### src/rtl/pcie_ss_axis_pkg.sv
// PCIe SS sideband types shared by the FLR sequencer and its request FIFO.
package pcie_ss_axis_pkg;

   // Function identifier carried on the FLR sideband.
   typedef struct packed {
      logic        vf_active;
      logic [2:0]  pf;
      logic [10:0] vf;
   } t_flr_func;

   // FLR sideband beat: tvalid is a single-cycle pulse, no backpressure.
   typedef struct packed {
      logic      tvalid;
      t_flr_func tdata;
   } t_axis_pcie_flr;

   localparam int T_AXIS_PCIE_FLR_WIDTH = $bits(t_axis_pcie_flr);
   localparam int FLR_FUNC_WIDTH        = $bits(t_flr_func);

   // FLR sequencer FSM states.
   typedef enum logic [1:0] {
      FLR_IDLE,
      FLR_ASSERT,
      FLR_WAIT_ACK,
      FLR_RESP
   } t_flr_seq_state;

   // True when two function identifiers name the same function.
   function automatic logic flr_func_match(input t_flr_func a, input t_flr_func b);
      return a == b;
   endfunction

endpackage

### src/rtl/pcie_flr_req_fifo.sv
// Synchronous FIFO of FLR function identifiers. A push while full is
// accepted when a pop happens in the same cycle.
module pcie_flr_req_fifo
   import pcie_ss_axis_pkg::*;
#(
   parameter int DEPTH = 8
) (
   input  logic                      clk,
   input  logic                      rst,
   input  logic                      push,
   input  logic [FLR_FUNC_WIDTH-1:0] push_data,
   input  logic                      pop,
   output logic [FLR_FUNC_WIDTH-1:0] pop_data,
   output logic                      full,
   output logic                      empty
);

   localparam int AW = $clog2(DEPTH);

   logic [FLR_FUNC_WIDTH-1:0] mem [DEPTH];
   logic [AW-1:0]             wr_ptr;
   logic [AW-1:0]             rd_ptr;
   logic [AW:0]               count;
   logic                      wr_en;
   logic                      rd_en;

   assign full     = (count == (AW+1)'(DEPTH));
   assign empty    = (count == '0);
   assign rd_en    = pop && !empty;
   assign wr_en    = push && (!full || rd_en);
   assign pop_data = mem[rd_ptr];

   // Storage array; contents are don't-care while empty so it has no reset.
   always_ff @(posedge clk) begin
      if (wr_en) begin
         mem[wr_ptr] <= push_data;
      end
   end

   // Pointers wrap modulo DEPTH (power of two); count tracks occupancy.
   always_ff @(posedge clk or posedge rst) begin
      if (rst) begin
         wr_ptr <= '0;
         rd_ptr <= '0;
         count  <= '0;
      end else begin
         if (wr_en) wr_ptr <= wr_ptr + 1'b1;
         if (rd_en) rd_ptr <= rd_ptr + 1'b1;
         case ({wr_en, rd_en})
            2'b10:   count <= count + 1'b1;
            2'b01:   count <= count - 1'b1;
            default: count <= count;
         endcase
      end
   end

endmodule

### src/rtl/pcie_flr_sequencer.sv
// Serialises PCIe FLR requests, drives one function reset at a time to the
// function-reset controller and returns a one-cycle FLR completion.
module pcie_flr_sequencer
   import pcie_ss_axis_pkg::*;
#(
   parameter int FIFO_DEPTH      = 8,
   parameter int RST_HOLD_CYCLES = 16,
   parameter int ACK_TIMEOUT     = 4096
) (
   input  logic                             clk,
   input  logic                             rst,
   input  logic [T_AXIS_PCIE_FLR_WIDTH-1:0] i_flr_req,
   output logic                             o_func_rst_valid,
   output logic [$bits(t_flr_func)-1:0]     o_func_rst,
   input  logic                             i_func_rst_ack,
   output logic [T_AXIS_PCIE_FLR_WIDTH-1:0] o_flr_rsp,
   output logic                             o_busy,
   output logic                             o_ovf_err,
   output logic                             o_timeout_err
);

   localparam int HOLD_W = $clog2(RST_HOLD_CYCLES + 1);
   localparam int TO_W   = $clog2(ACK_TIMEOUT + 1);
   localparam logic [HOLD_W-1:0] HOLD_LAST = HOLD_W'(RST_HOLD_CYCLES - 1);
   localparam logic [TO_W-1:0]   TO_LAST   = TO_W'(ACK_TIMEOUT - 1);

   t_flr_seq_state      state, state_n;
   t_flr_func           cur_func, cur_func_n;
   logic [HOLD_W-1:0]   hold_cnt, hold_n;
   logic [TO_W-1:0]     to_cnt, to_n;
   logic                ack_seen, ack_seen_n;
   logic                ovf_err, timeout_err;
   logic                timeout_hit;
   logic                rsp_valid;

   t_axis_pcie_flr      req;
   t_axis_pcie_flr      rsp;
   logic                in_service;
   logic                dup;
   logic                fifo_push, fifo_pop, fifo_full, fifo_empty, fifo_drop;
   logic [FLR_FUNC_WIDTH-1:0] fifo_head;

   assign req        = i_flr_req;
   assign in_service = (state == FLR_ASSERT) || (state == FLR_WAIT_ACK);
   // A repeat FLR for the function already being reset joins the current sequence.
   assign dup        = req.tvalid && in_service && flr_func_match(req.tdata, cur_func);
   assign fifo_push  = req.tvalid && !dup && (!fifo_full || fifo_pop);
   assign fifo_drop  = req.tvalid && !dup && fifo_full && !fifo_pop;

   pcie_flr_req_fifo #(
      .DEPTH (FIFO_DEPTH)
   ) u_fifo (
      .clk       (clk),
      .rst       (rst),
      .push      (fifo_push),
      .push_data (req.tdata),
      .pop       (fifo_pop),
      .pop_data  (fifo_head),
      .full      (fifo_full),
      .empty     (fifo_empty)
   );

   // State register and sequence bookkeeping; sticky error flags.
   always_ff @(posedge clk or posedge rst) begin
      if (rst) begin
         state       <= FLR_IDLE;
         cur_func    <= '0;
         hold_cnt    <= '0;
         to_cnt      <= '0;
         ack_seen    <= 1'b0;
         ovf_err     <= 1'b0;
         timeout_err <= 1'b0;
      end else begin
         state       <= state_n;
         cur_func    <= cur_func_n;
         hold_cnt    <= hold_n;
         to_cnt      <= to_n;
         ack_seen    <= ack_seen_n;
         ovf_err     <= ovf_err | fifo_drop;
         timeout_err <= timeout_err | timeout_hit;
      end
   end

   // Next-state logic: pop, hold reset, wait for ack or timeout, respond.
   always_comb begin
      state_n     = state;
      cur_func_n  = cur_func;
      hold_n      = hold_cnt;
      to_n        = to_cnt;
      ack_seen_n  = ack_seen;
      fifo_pop    = 1'b0;
      timeout_hit = 1'b0;
      rsp_valid   = 1'b0;
      unique case (state)
         FLR_IDLE: begin
            if (!fifo_empty) begin
               fifo_pop   = 1'b1;
               cur_func_n = fifo_head;
               hold_n     = '0;
               ack_seen_n = 1'b0;
               state_n    = FLR_ASSERT;
            end
         end
         FLR_ASSERT: begin
            hold_n     = (hold_cnt == '1) ? hold_cnt : hold_cnt + 1'b1;
            ack_seen_n = ack_seen | i_func_rst_ack;
            if (hold_cnt == HOLD_LAST) begin
               if (ack_seen || i_func_rst_ack) begin
                  state_n = FLR_RESP;
               end else begin
                  to_n    = '0;
                  state_n = FLR_WAIT_ACK;
               end
            end
         end
         FLR_WAIT_ACK: begin
            if (i_func_rst_ack) begin
               state_n = FLR_RESP;
            end else begin
               to_n = (to_cnt == '1) ? to_cnt : to_cnt + 1'b1;
               if (to_cnt == TO_LAST) begin
                  timeout_hit = 1'b1;
                  state_n     = FLR_RESP;
               end
            end
         end
         FLR_RESP: begin
            rsp_valid = 1'b1;
            state_n   = FLR_IDLE;
         end
         default: state_n = FLR_IDLE;
      endcase
   end

   // Completion beat: tdata forced to zero outside the pulse.
   always_comb begin
      rsp.tvalid = rsp_valid;
      rsp.tdata  = rsp_valid ? cur_func : '0;
   end

   assign o_flr_rsp        = rsp;
   assign o_func_rst_valid = in_service;
   assign o_func_rst       = cur_func;
   assign o_busy           = (state != FLR_IDLE) || !fifo_empty;
   assign o_ovf_err        = ovf_err;
   assign o_timeout_err    = timeout_err;

endmodule

### config.mk
export PLATFORM = ihp-sg13g2
export DESIGN_NAME = pcie_flr_sequencer
export DESIGN_NICKNAME = d
export VERILOG_FILES = /design/src/rtl/pcie_ss_axis_pkg.sv /design/src/rtl/pcie_flr_req_fifo.sv /design/src/rtl/pcie_flr_sequencer.sv
export SDC_FILE = /design/constraint.sdc
export NUM_CORES = 1
export LEC_CHECK = 0
export BUFFER_PORTS_ARGS = -buffer_cell sg13g2_buf_4
export CAP_MARGIN = 20
export CELL_PAD_IN_SITES_DETAIL_PLACEMENT = 0
export CELL_PAD_IN_SITES_GLOBAL_PLACEMENT = 2
export CORE_ASPECT_RATIO = 1.2
export CORE_MARGIN = 17
export CORE_UTILIZATION = 40
export CTS_CLUSTER_SIZE = 8
export DETAILED_ROUTE_END_ITERATION = 8
export PLACE_DENSITY_LB_ADDON = 0.1
export SLEW_MARGIN = 20
export SYNTH_ARGS = -nofsm -noshare
export SYNTH_HDL_FRONTEND = slang
export SYNTH_SLANG_ARGS = --single-unit
### constraint.sdc
create_clock -name clk -period 1.5 [get_ports clk]
set_input_delay 0.15 -clock clk [delete_from_list [all_inputs] [get_ports clk]]
set_output_delay 0.15 -clock clk [all_outputs]
set_load 0.02 [all_outputs]
==> impl_metrics.env, run 1 <==
export IMPL_place_inst=857
export IMPL_cts_root_buf="sg13g2_buf_8"
export IMPL_max_vdd_ir_drop_mv=10.99
export IMPL_cp_data_arrival_time_ns=1.75
export IMPL_synth_warnings=1
export IMPL_post_synth_cell_area_avg_um2=23.03
export IMPL_reg2reg_to="u_fifo.mem[3][9]$_DFFE_PP_"
export IMPL_core_area_mm2=0.03662
export IMPL_drcViolationCount=0
export IMPL_ios=54
export IMPL_clock_sink_count=168
export IMPL_setup_worst_path_start_class="flip-flop"
export IMPL_diodes_inserted=0
export IMPL_final_layout_size_suffix_gt1_frac=0.1656
export IMPL_cp_required_ns=1.75
export IMPL_firstDrtPassIters=4
export IMPL_r2r_cells=7
export IMPL_first_iter_violations=269
export IMPL_syn_area_mm2=0.01495
export IMPL_grt_first_pass_wirelength_um=43650
export IMPL_ctsHtreeMaxLevel=5
export IMPL_cts_path_max_buffers=3
export IMPL_holdPathEnd="ack_seen$_DFFE_PP0P_"
export IMPL_totalWireLength_um=28270
export IMPL_critPathSlowestCell="sg13g2_xor2_1"
export IMPL_well_tap_count=0
export IMPL_maxSlewHeadroom=0.8571
export IMPL_slew_violations=0
export IMPL_fmax_ghz=0.6662
export IMPL_p_total_mw=19.35
export IMPL_avgRoutedWirePerCell_um=30.60
export IMPL_hold_path_depth=4
export IMPL_synth_flop_cell="sg13g2_dfrbpq_1"
export IMPL_path_class="reg2reg"
export IMPL_grt_use_total=0.07444
export IMPL_global_route_overflow_total=0
export IMPL_vias=5454
export IMPL_synth_seq_area_share=0.5506
export IMPL_yosysMostFrequentCell="sg13g2_dfrbpq_1"
export IMPL_timing_clock_skew_ns=0.005571
export IMPL_post_synth_main_area_contributors="sg13g2_dfrbpq_1 55%, sg13g2_mux2_1 15%, sg13g2_mux4_1 7.6%"
export IMPL_number_of_maximum_capacitance_violations=0
export IMPL_vias_in_the_first_global_route=5956
export IMPL_rsz0062_at_grt="true"
export IMPL_starting_density_of_the_core=0.4082
export IMPL_crit_path_max_incr_delay_ns=0.25
export IMPL_failed_checks="max-fanout violations, negative setup slack"
export IMPL_antenna_violations_before_repair=0
export IMPL_dp_hpwl_um=21340
export IMPL_worst_pin_slew_ns=0.3582
export IMPL_chipHeight_um=245.8
export IMPL_nets=937
export IMPL_cp_cell_sequence="xor2_1 -> nor4_2 -> and4_2 -> buf_8 -> nor4_2 -> buf_4 -> mux2_1"
export IMPL_route_antenna_remaining_nets=0
export IMPL_drv_fanout=1
export IMPL_worstReg2RegStart="o_func_rst[7]$_DFFE_PP0P_"
export IMPL_area_enclosed_by_the_die_boundary_mm2=0.05173
export IMPL_setup_violations_final=2
export IMPL_cell_type_contributing_the_most_total_cell_area_after_synthesis="sg13g2_dfrbpq_1"
export IMPL_avgViaCountPerCell=5.903
export IMPL_period_minus_slack_ns=1.501
export IMPL_post_route_period_util=1.001
export IMPL_area_delta_synth_final_pct=24.93
export IMPL_ff_latch_count_synth=168
export IMPL_cts_inserted_buffers=49
export IMPL_critical_path_endpoint_type="flip-flop"
export IMPL_placement_io_buffers=53
export IMPL_synth_largest_type_area_fraction=0.5506
export IMPL_static_leakage_power_nw=1265
export IMPL_cts_hold_repair_buffers=0
export IMPL_yosysUniqueCellTypes=32
export IMPL_cp_common_cell="sg13g2_nor4_2"
export IMPL_final_hold_violation_count=0
export IMPL_hold_class="in2reg"
export IMPL_finalWorstSetupSlack_ns=-0.0009552
export IMPL_fp_row_count=55
export IMPL_layout_cells_non_filler=924
export IMPL_gp_routability_congestion=0.4884
export IMPL_clk_pin_slew_worst_paths_ns=0.03
export IMPL_clock_latency_ns=0.37
export IMPL_die_w_um=210.5
export IMPL_timing_hold_worst_start="i_func_rst_ack"
export IMPL_status="finished with violations"
export IMPL_power_density_cell_area_mw_per_mm2=1036
export IMPL_tritoncts="built"
export IMPL_ff2ff_setup_slack_ns=-0.001
export IMPL_netlist_instances=649
export IMPL_grt_start_max_net_pins=17
export IMPL_synth_common_cells="168 x sg13g2_dfrbpq_1, 121 x sg13g2_mux2_1, 47 x sg13g2_o21ai_1"
export IMPL_crit_fanout=6
[layer usage]
metal	routed length (um)	track usage	vias to the layer above
Metal1	-	-	2915
Metal2	15450	0.1859	2458
Metal3	12380	0.1189	75
Metal4	422	0	6
Metal5	23	0	-
[worst max-delay path, delay by kind of cell, from the launching register on]
family | cells | cell delay, ns
and+or+nand+nor | 3 | 0.49
xor gates and xnor gates | 1 | 0.25
muxes | 1 | 0.17
buffers and inverters | 2 | 0.29
DFF | 1 | 0.18
[worst max-delay path by stage]
stage                                         start                          end  slack [ns]  cells after the start
after floorplan                state[1]$_DFFE_PP0P_  u_fifo.mem[1][10]$_DFFE_PP_       0.005                      9
after global placement                 i_flr_req[7]  u_fifo.mem[3][11]$_DFFE_PP_       -0.16                      9
after detailed placement               i_flr_req[4]  u_fifo.mem[2][11]$_DFFE_PP_       -0.18                      7
after CTS                 o_func_rst[7]$_DFFE_PP0P_   u_fifo.mem[3][7]$_DFFE_PP_       -0.02                      7
after global routing      o_func_rst[7]$_DFFE_PP0P_  u_fifo.mem[3][11]$_DFFE_PP_       -0.10                      7
final                     o_func_rst[7]$_DFFE_PP0P_   u_fifo.mem[3][9]$_DFFE_PP_      -0.001                      7
[through the flow]
step | setup TNS (ns) | instance area (um^2) | setup slack [ns] | hold WS (ns) | utilization
after floorplan | 0 | 15810 | 0.005058 | 0.2683 | -
after global placement | -7.798 | 16800 | -0.1582 | 0.2755 | 0.4588
after detailed placement | -11.80 | 16800 | -0.1763 | 0.2783 | 0.4588
after CTS | -0.1706 | 18410 | -0.01903 | 0.05110 | 0.5028
after global routing | -4.073 | 18680 | -0.1023 | 0.06951 | 0.5099
final | -0.001752 | 18680 | -0.0009552 | 0.07481 | 0.5099
[layout make-up]
type / instances / area (um^2)
Clock buffer: 49 / 1504
Clock inverter: 8 / 43.55
Fill cell: 2002 / 17950
Inverter: 8 / 43.55
Multi-Input combinational cell: 411 / 5937
Sequential cell: 168 / 8232
Tie cell: 120 / 870.9
Timing Repair Buffer: 160 / 2045
[cell usage in the layout, fill, tap and decap left out, drive strengths merged, types with 5 or more instances in the layout]
master  count
buf       209
mux4       30
nand4      11
inv        16
dfrbpq    168
o21ai      47
nor2       15
xnor2       9
tiehi     120
nand2      36
a21oi      26
nor2b      20
nor4       12
nand3      14
xor2       14
nand2b     11
mux2      121
or4         5
and2       19
[state kept, by name, summed over array words and instances (netlist names)]
signal,flops
o_ovf_err,1
o_func_rst,15
u_fifo.wr_ptr,3
state,2
u_fifo.mem,120
u_fifo.count,4
u_fifo.rd_ptr,3
to_cnt,13
hold_cnt,5
o_timeout_err,1
ack_seen,1
[repair_timing]
item | in CTS | in global routing
endpoints found under the setup margin | 106 | 114
gates resized for setup | 7 | 22
cloned | 0 | 0
setup buffers | 4 | 8
pin swaps | 8 | 7
[where the power goes]
group | internal [mW] | switching, mW
Sequential | 8.86 | 0.860
Clock | 3.18 | 1.46
Combinational | 3.01 | 1.98
Total | 15.1 | 4.30
[logic make-up (layout without fill, tap and decap cells)]
kind of cell | count (synthesis) | in the layout | synth area share
other | 1 | 120 | 0.0004855
DFF | 168 | 168 | 0.5506
and+or+nand+nor | 159 | 159 | 0.1009
xor gates and xnor gates | 23 | 23 | 0.02233
buffers and inverters | 69 | 225 | 0.05425
AOI/OAI and AO/OA | 78 | 78 | 0.04818
muxes | 151 | 151 | 0.2233
No activity file was read; power rests on OpenSTA's default activity.
==> run 2, diff against run 1 <==
--- a/config.mk
+++ b/config.mk
@@ -10,9 +10,8 @@
 export CELL_PAD_IN_SITES_DETAIL_PLACEMENT = 0
 export CELL_PAD_IN_SITES_GLOBAL_PLACEMENT = 2
 export CORE_ASPECT_RATIO = 1.2
-export CORE_MARGIN = 17
-export CORE_UTILIZATION = 40
-export CTS_CLUSTER_SIZE = 8
+export CORE_UTILIZATION = 48
+export CTS_CLUSTER_SIZE = 4
 export DETAILED_ROUTE_END_ITERATION = 8
 export PLACE_DENSITY_LB_ADDON = 0.1
 export SLEW_MARGIN = 20
==> constraint.sdc (replaced) <==
create_clock -name clk -period 1.9 [get_ports clk]
set_input_delay 0.19 -clock clk [delete_from_list [all_inputs] [get_ports clk]]
set_output_delay 0.19 -clock clk [all_outputs]
set_load 0.02 [all_outputs]
==> impl_metrics.env, run 2 (synthesis gave the netlist of run 1 again) <==
export IMPL_cp_required_ns=2.15
export IMPL_area_enclosed_by_the_die_boundary_mm2=0.04477
export IMPL_cts_hold_repair_buffers=0
export IMPL_final_design_area_excluding_fillers_mm2=0.01806
export IMPL_post_route_period_util=0.9285
export IMPL_route_antenna_remaining_nets=0
export IMPL_status="finished with violations"
export IMPL_clock_latency_ns=0.37
export IMPL_avgViaCountPerCell=6.057
export IMPL_drv_fanout=1
export IMPL_post_dp_cell_area_mm2=0.01646
export IMPL_first_iter_violations=261
export IMPL_power_density_cell_area_mw_per_mm2=834.2
export IMPL_final_layout_size_suffix_gt1_frac=0.1483
export IMPL_dp_hpwl_um=20720
export IMPL_die_w_um=196.1
export IMPL_p_total_mw=15.06
export IMPL_commonest_cells_after_routing_fill_and_taps_aside="168 x sg13g2_dfrbpq_1, 121 x sg13g2_mux2_1, 120 x sg13g2_tiehi"
export IMPL_worst_setup_path_endpoint="u_fifo.mem[5][8]$_DFFE_PP_"
export IMPL_critPathSlowestCell="sg13g2_xor2_1"
export IMPL_timing_setup_tns_ns=0
export IMPL_static_leakage_power_nw=902.9
export IMPL_cp_common_cell="sg13g2_nor4_2"
export IMPL_num_fill_cells=1524
export IMPL_drcViolationCount=0
export IMPL_antenna_violations_before_repair=0
export IMPL_largest_register_ffs=120
export IMPL_placement_io_buffers=53
export IMPL_ff2ff_setup_slack_ns=0.14
export IMPL_tritoncts="built"
export IMPL_firstDrtPassIters=4
export IMPL_fp_row_count=50
export IMPL_nets=910
export IMPL_slew_violations=0
export IMPL_max_vdd_ir_drop_mv=7.737
export IMPL_starting_density_of_the_core=0.4919
export IMPL_setup_worst_path_start="o_func_rst[4]$_DFFE_PP0P_"
export IMPL_critical_path_top_delay_family="simple AND/OR/NAND/NOR gates"
export IMPL_cts_root_buf="sg13g2_buf_8"
export IMPL_number_of_maximum_capacitance_violations=0
export IMPL_layout_cells_non_filler=897
export IMPL_reg2reg_to="u_fifo.mem[5][8]$_DFFE_PP_"
export IMPL_r2r_cells=7
export IMPL_worstReg2RegStart="o_func_rst[4]$_DFFE_PP0P_"
export IMPL_gp_routability_congestion=0.4952
export IMPL_vias=5433
export IMPL_well_tap_count=0
export IMPL_period_minus_slack_ns=1.764
export IMPL_grt_use_total=0.08496
export IMPL_area_delta_synth_final_pct=20.78
export IMPL_worst_pin_slew_ns=0.3636
export IMPL_dpl_worst_slack_ns=-0.005054
export IMPL_critical_path_endpoint_type="flip-flop"
export IMPL_diodes_inserted=0
export IMPL_maxSlewHeadroom=0.8550
export IMPL_clk_pin_slew_worst_paths_ns=0.03
export IMPL_clock_sink_count=168
export IMPL_hold_class="in2reg"
export IMPL_setup_violations_final=0
export IMPL_final_hold_violation_count=0
export IMPL_layout_commonest_cell="sg13g2_dfrbpq_1"
export IMPL_chipHeight_um=228.3
export IMPL_finalWorstSetupSlack_ns=0.1358
export IMPL_setup_worst_path_start_class="flip-flop"
export IMPL_avgRoutedWirePerCell_um=31.07
export IMPL_cp_data_arrival_time_ns=2.02
export IMPL_max_flop_register="u_fifo.mem"
export IMPL_ios=54
export IMPL_critical_path_buf_inv_count=2
export IMPL_global_route_overflow_total=0
export IMPL_timing_clock_skew_ns=0.005991
export IMPL_totalWireLength_um=27870
export IMPL_path_class="reg2reg"
export IMPL_cts_path_max_buffers=3
export IMPL_crit_fanout=6
export IMPL_vias_in_the_first_global_route=5924
export IMPL_ctsHtreeMaxLevel=5
export IMPL_core_area_mm2=0.03039
export IMPL_crit_cells=7
export IMPL_cp_cell_sequence="xor2_1 -> nor4_2 -> and4_1 -> buf_1 -> nor4_2 -> buf_2 -> mux2_1"
export IMPL_fmax_ghz=0.5668
export IMPL_grt_start_max_net_pins=17
export IMPL_cts_inserted_buffers=49
export IMPL_failed_checks="max-fanout violations"
export IMPL_place_inst=838
export IMPL_rsz0062_at_grt="false"
export IMPL_grt_first_pass_wirelength_um=42810
export IMPL_crit_path_max_incr_delay_ns=0.27
[run 2: cell count changes in the layout (fill, tap and decap cells not counted), moves of 2 or more]
cell and change:
sg13g2_buf_1 -11, sg13g2_buf_16 -2, sg13g2_buf_2 +9, sg13g2_buf_4 -3, sg13g2_buf_8 -20
[run 2: area by class of cell]
cell class	count	area (um^2)	share of cell area
clock inverter	8	43.55	0.002412
tie	120	870.9	0.04824
clock buffer	49	1504	0.08331
multi-input combinational	411	5922	0.3280
inverter	8	43.55	0.002412
sequential	168	8230	0.4558
timing repair buffer	133	1441	0.07979
[run 2: worst reg2reg max path: stages, from the launching register on]
cell	delay [ns]
sg13g2_dfrbpq_1	0.22
sg13g2_xor2_1	0.27
sg13g2_nor4_2	0.14
sg13g2_and4_1	0.17
sg13g2_buf_1	0.17
sg13g2_nor4_2	0.27
sg13g2_buf_2	0.22
sg13g2_mux2_1	0.20
[run 2: timing repair]
action | CTS | global route
endpoints found under the setup margin | 1 | 50
pin swaps | 0 | 1
gates resized for setup | 1 | 5
setup buffers | 0 | 2
[run 2: where the power goes]
| part | internal [mW] | total, mW | switching [mW] |
|---|---|---|---|
| registers | 7.00 | 7.70 | 0.708 |
| clock network | 2.51 | 3.67 | 1.16 |
| logic | 2.20 | 3.69 | 1.49 |
[run 2: per-stage QoR]
step	hold WS, ns	utilization
detailed placement	0.2783	0.5417
CTS	0.1102	0.5930
floorplan	0.2683	-
finish	0.1225	0.5941
global placement	0.2789	0.5417
global route	0.1441	0.5941
[run 2: how the worst min path moves through the flow]
stage                                  from                           end  slack [ns]  depth (start not counted)
2_1_floorplan  u_fifo.wr_ptr[2]$_DFFE_PP0P_  u_fifo.wr_ptr[2]$_DFFE_PP0P_        0.27                          1
3_3_place_gp            o_ovf_err$_DFF_PP0_           o_ovf_err$_DFF_PP0_        0.28                          1
3_5_place_dp            o_ovf_err$_DFF_PP0_           o_ovf_err$_DFF_PP0_        0.28                          1
4_1_cts                      i_func_rst_ack          ack_seen$_DFFE_PP0P_        0.11                          4
5_1_grt                      i_func_rst_ack          ack_seen$_DFFE_PP0P_        0.14                          4
6_report                     i_func_rst_ack          ack_seen$_DFFE_PP0P_        0.12                          4
[run 2: layer usage]
layer   track usage  wire (um)  up-vias
Metal5            0         10        -
Metal4    0.0007017        457        5
Metal3       0.1331      12330       84
Metal2       0.2156      15080     2495
Metal1            -          -     2849
==> run 3, diff against run 2 <==
--- a/config.mk
+++ b/config.mk
@@ -5,14 +5,14 @@
 export SDC_FILE = /design/constraint.sdc
 export NUM_CORES = 1
 export LEC_CHECK = 0
-export BUFFER_PORTS_ARGS = -buffer_cell sg13g2_buf_4
 export CAP_MARGIN = 20
 export CELL_PAD_IN_SITES_DETAIL_PLACEMENT = 0
 export CELL_PAD_IN_SITES_GLOBAL_PLACEMENT = 2
 export CORE_ASPECT_RATIO = 1.2
-export CORE_UTILIZATION = 48
+export CORE_UTILIZATION = 30
 export CTS_CLUSTER_SIZE = 4
 export DETAILED_ROUTE_END_ITERATION = 8
+export DONT_BUFFER_PORTS = 1
 export PLACE_DENSITY_LB_ADDON = 0.1
 export SLEW_MARGIN = 20
 export SYNTH_ARGS = -nofsm -noshare
==> impl_metrics.env, run 3 (synthesis gave the netlist of run 1 again) <==
export IMPL_num_fill_cells=3070
export IMPL_timing_setup_tns_ns=0
export IMPL_drv_fanout=1
export IMPL_commonest_cells_after_routing_fill_and_taps_aside="168 x sg13g2_dfrbpq_1, 121 x sg13g2_mux2_1, 120 x sg13g2_tiehi"
export IMPL_critPathSlowestCell="sg13g2_and4_1"
export IMPL_path_class="reg2reg"
export IMPL_clock_latency_ns=0.37
export IMPL_vias=5282
export IMPL_final_hold_violation_count=0
export IMPL_area_delta_synth_final_pct=16.81
export IMPL_detail_route_wirelength_metal2_um=16750
export IMPL_crit_fanout=8
export IMPL_die_w_um=238.8
export IMPL_metal3_wl_post_dr_um=13600
export IMPL_crit_path_max_incr_delay_ns=0.34
export IMPL_max_vdd_ir_drop_mv=6.325
export IMPL_hold_class="in2reg"
export IMPL_diodes_inserted=0
export IMPL_area_enclosed_by_the_die_boundary_mm2=0.06674
export IMPL_static_leakage_power_nw=2090
export IMPL_ctsHtreeMaxLevel=5
export IMPL_grt_start_max_net_pins=17
export IMPL_first_iter_violations=289
export IMPL_cp_data_arrival_time_ns=2.03
export IMPL_avgViaCountPerCell=6.185
export IMPL_max_flop_register="u_fifo.mem"
export IMPL_failed_checks="max-fanout violations"
export IMPL_avgRoutedWirePerCell_um=36.15
export IMPL_core_area_mm2=0.04912
export IMPL_placement_io_buffers=0
export IMPL_totalWireLength_um=30880
export IMPL_layout_commonest_cell="sg13g2_dfrbpq_1"
export IMPL_setup_violations_final=0
export IMPL_post_dp_cell_area_mm2=0.01562
export IMPL_final_layout_size_suffix_gt1_frac=0.08782
export IMPL_chipHeight_um=279.5
export IMPL_cp_required_ns=2.15
export IMPL_nets=867
export IMPL_grt_first_pass_wirelength_um=46010
export IMPL_antenna_violations_before_repair=0
export IMPL_largest_register_ffs=120
export IMPL_well_tap_count=0
export IMPL_critical_path_buf_inv_count=1
export IMPL_final_design_area_excluding_fillers_mm2=0.01746
export IMPL_worst_pin_slew_ns=0.3966
export IMPL_clk_pin_slew_worst_paths_ns=0.03
export IMPL_power_density_cell_area_mw_per_mm2=852.7
export IMPL_cts_inserted_buffers=49
export IMPL_tritoncts="built"
export IMPL_post_route_worst_hold_slack_ns=0.04756
export IMPL_post_route_period_util=0.9383
export IMPL_global_route_overflow_total=0
export IMPL_fp_row_count=64
export IMPL_rsz0062_at_grt="false"
export IMPL_cts_root_buf="sg13g2_buf_8"
export IMPL_cts_path_max_buffers=3
export IMPL_vias_in_the_first_global_route=5744
export IMPL_dr_wl_metal4_um=525
export IMPL_route_antenna_remaining_nets=0
export IMPL_slew_violations=0
export IMPL_postCtsSetupRepairBufs=0
export IMPL_cts_resized_gates=0
export IMPL_topRoutingLayerUsed="Metal4"
export IMPL_dp_hpwl_um=22410
export IMPL_clock_sink_count=168
export IMPL_status="finished with violations"
export IMPL_starting_density_of_the_core=0.3043
export IMPL_sequential_cell_area_mm2=0.008230
export IMPL_maxSlewHeadroom=0.8418
export IMPL_drcViolationCount=0
export IMPL_number_of_maximum_capacitance_violations=0
export IMPL_setup_worst_path_start_class="flip-flop"
export IMPL_grt_use_total=0.06319
export IMPL_fmax_ghz=0.5609
export IMPL_period_minus_slack_ns=1.783
export IMPL_gp_routability_congestion=0.4864
export IMPL_firstDrtPassIters=4
export IMPL_critical_path_endpoint_type="flip-flop"
export IMPL_ios=54
export IMPL_footprint_of_the_multi_input_gates_mm2=0.005900
export IMPL_timing_clock_skew_ns=0.005612
export IMPL_cp_cell_sequence="xor2_1 -> nor4_1 -> and4_1 -> or4_1 -> buf_2 -> mux2_1"
export IMPL_critical_path_top_delay_family="simple AND/OR/NAND/NOR gates"
[run 3: routing by layer]
metal	vias to the layer above	global-route usage
Metal5	-	0
Metal4	0	0.0001993
Metal3	71	0.1003
Metal2	2445	0.1588
Metal1	2766	-
[run 3: repair_timing]
action / 4_1_cts / 5_1_grt
endpoints found under the hold margin: 124 / 1
endpoints found under the setup margin: 0 / 0
hold buffers: 17 / 1
[run 3: path summary, 6_finish.rpt]
| kind | start | to | slack, ns | cells past startpoint |
|---|---|---|---|---|
| hold / removal | i_flr_req[15] | u_fifo.count[2]$_DFFE_PP0P_ | 0.05 | 3 |
| setup reg to reg | o_func_rst[8]$_DFFE_PP0P_ | u_fifo.mem[1][6]$_DFFE_PP_ | 0.12 | 6 |
| min in group asynchronous | rst | u_fifo.rd_ptr[1]$_DFFE_PP0P_ | 0.14 | 1 |
| setup / recovery | o_func_rst[8]$_DFFE_PP0P_ | u_fifo.mem[1][6]$_DFFE_PP_ | 0.12 | 6 |
| max in group asynchronous | rst | u_fifo.count[1]$_DFFE_PP0P_ | 1.30 | 3 |
| hold reg to reg | u_fifo.wr_ptr[2]$_DFFE_PP0P_ | u_fifo.wr_ptr[2]$_DFFE_PP0P_ | 0.30 | 1 |
[run 3: stage by stage]
| step | worst slack, ns | instances | power [mW] | util |
|---|---|---|---|---|
| final | 0.1172 | 854 | 14.89 | 0.3555 |
| after global routing | 0.002777 | 854 | 15.63 | 0.3555 |
| after detailed placement | 0.1257 | 779 | 11.26 | 0.3180 |
| after CTS | 0.1089 | 853 | 15.06 | 0.3552 |
| after global placement | 0.1387 | 779 | 11.20 | 0.3180 |
| after floorplan | 0.3938 | 768 | 10.35 | - |
[run 3: cell type report]
type | instances | area share
inverters | 8 | 0.002494
tie cells | 120 | 0.04988
flip-flops and latches | 168 | 0.4713
clock buffers | 49 | 0.08614
multi-input cells | 411 | 0.3379
clock inverters | 8 | 0.002494
repair buffers | 90 | 0.04977
[run 3: where the power goes]
part	internal (mW)	total [mW]	switching, mW
Combinational	2.03	3.46	1.43
Sequential	6.99	7.73	0.735
Clock	2.51	3.70	1.19
Total	11.5	14.9	3.35
[run 3: worst reg2reg max path, delay by kind of cell, from the launching register on]
family	cells	stage delay, ns
flops	1	0.28
mux	1	0.21
simple gates	3	0.80
buf+inv	1	0.22
xor+xnor	1	0.15
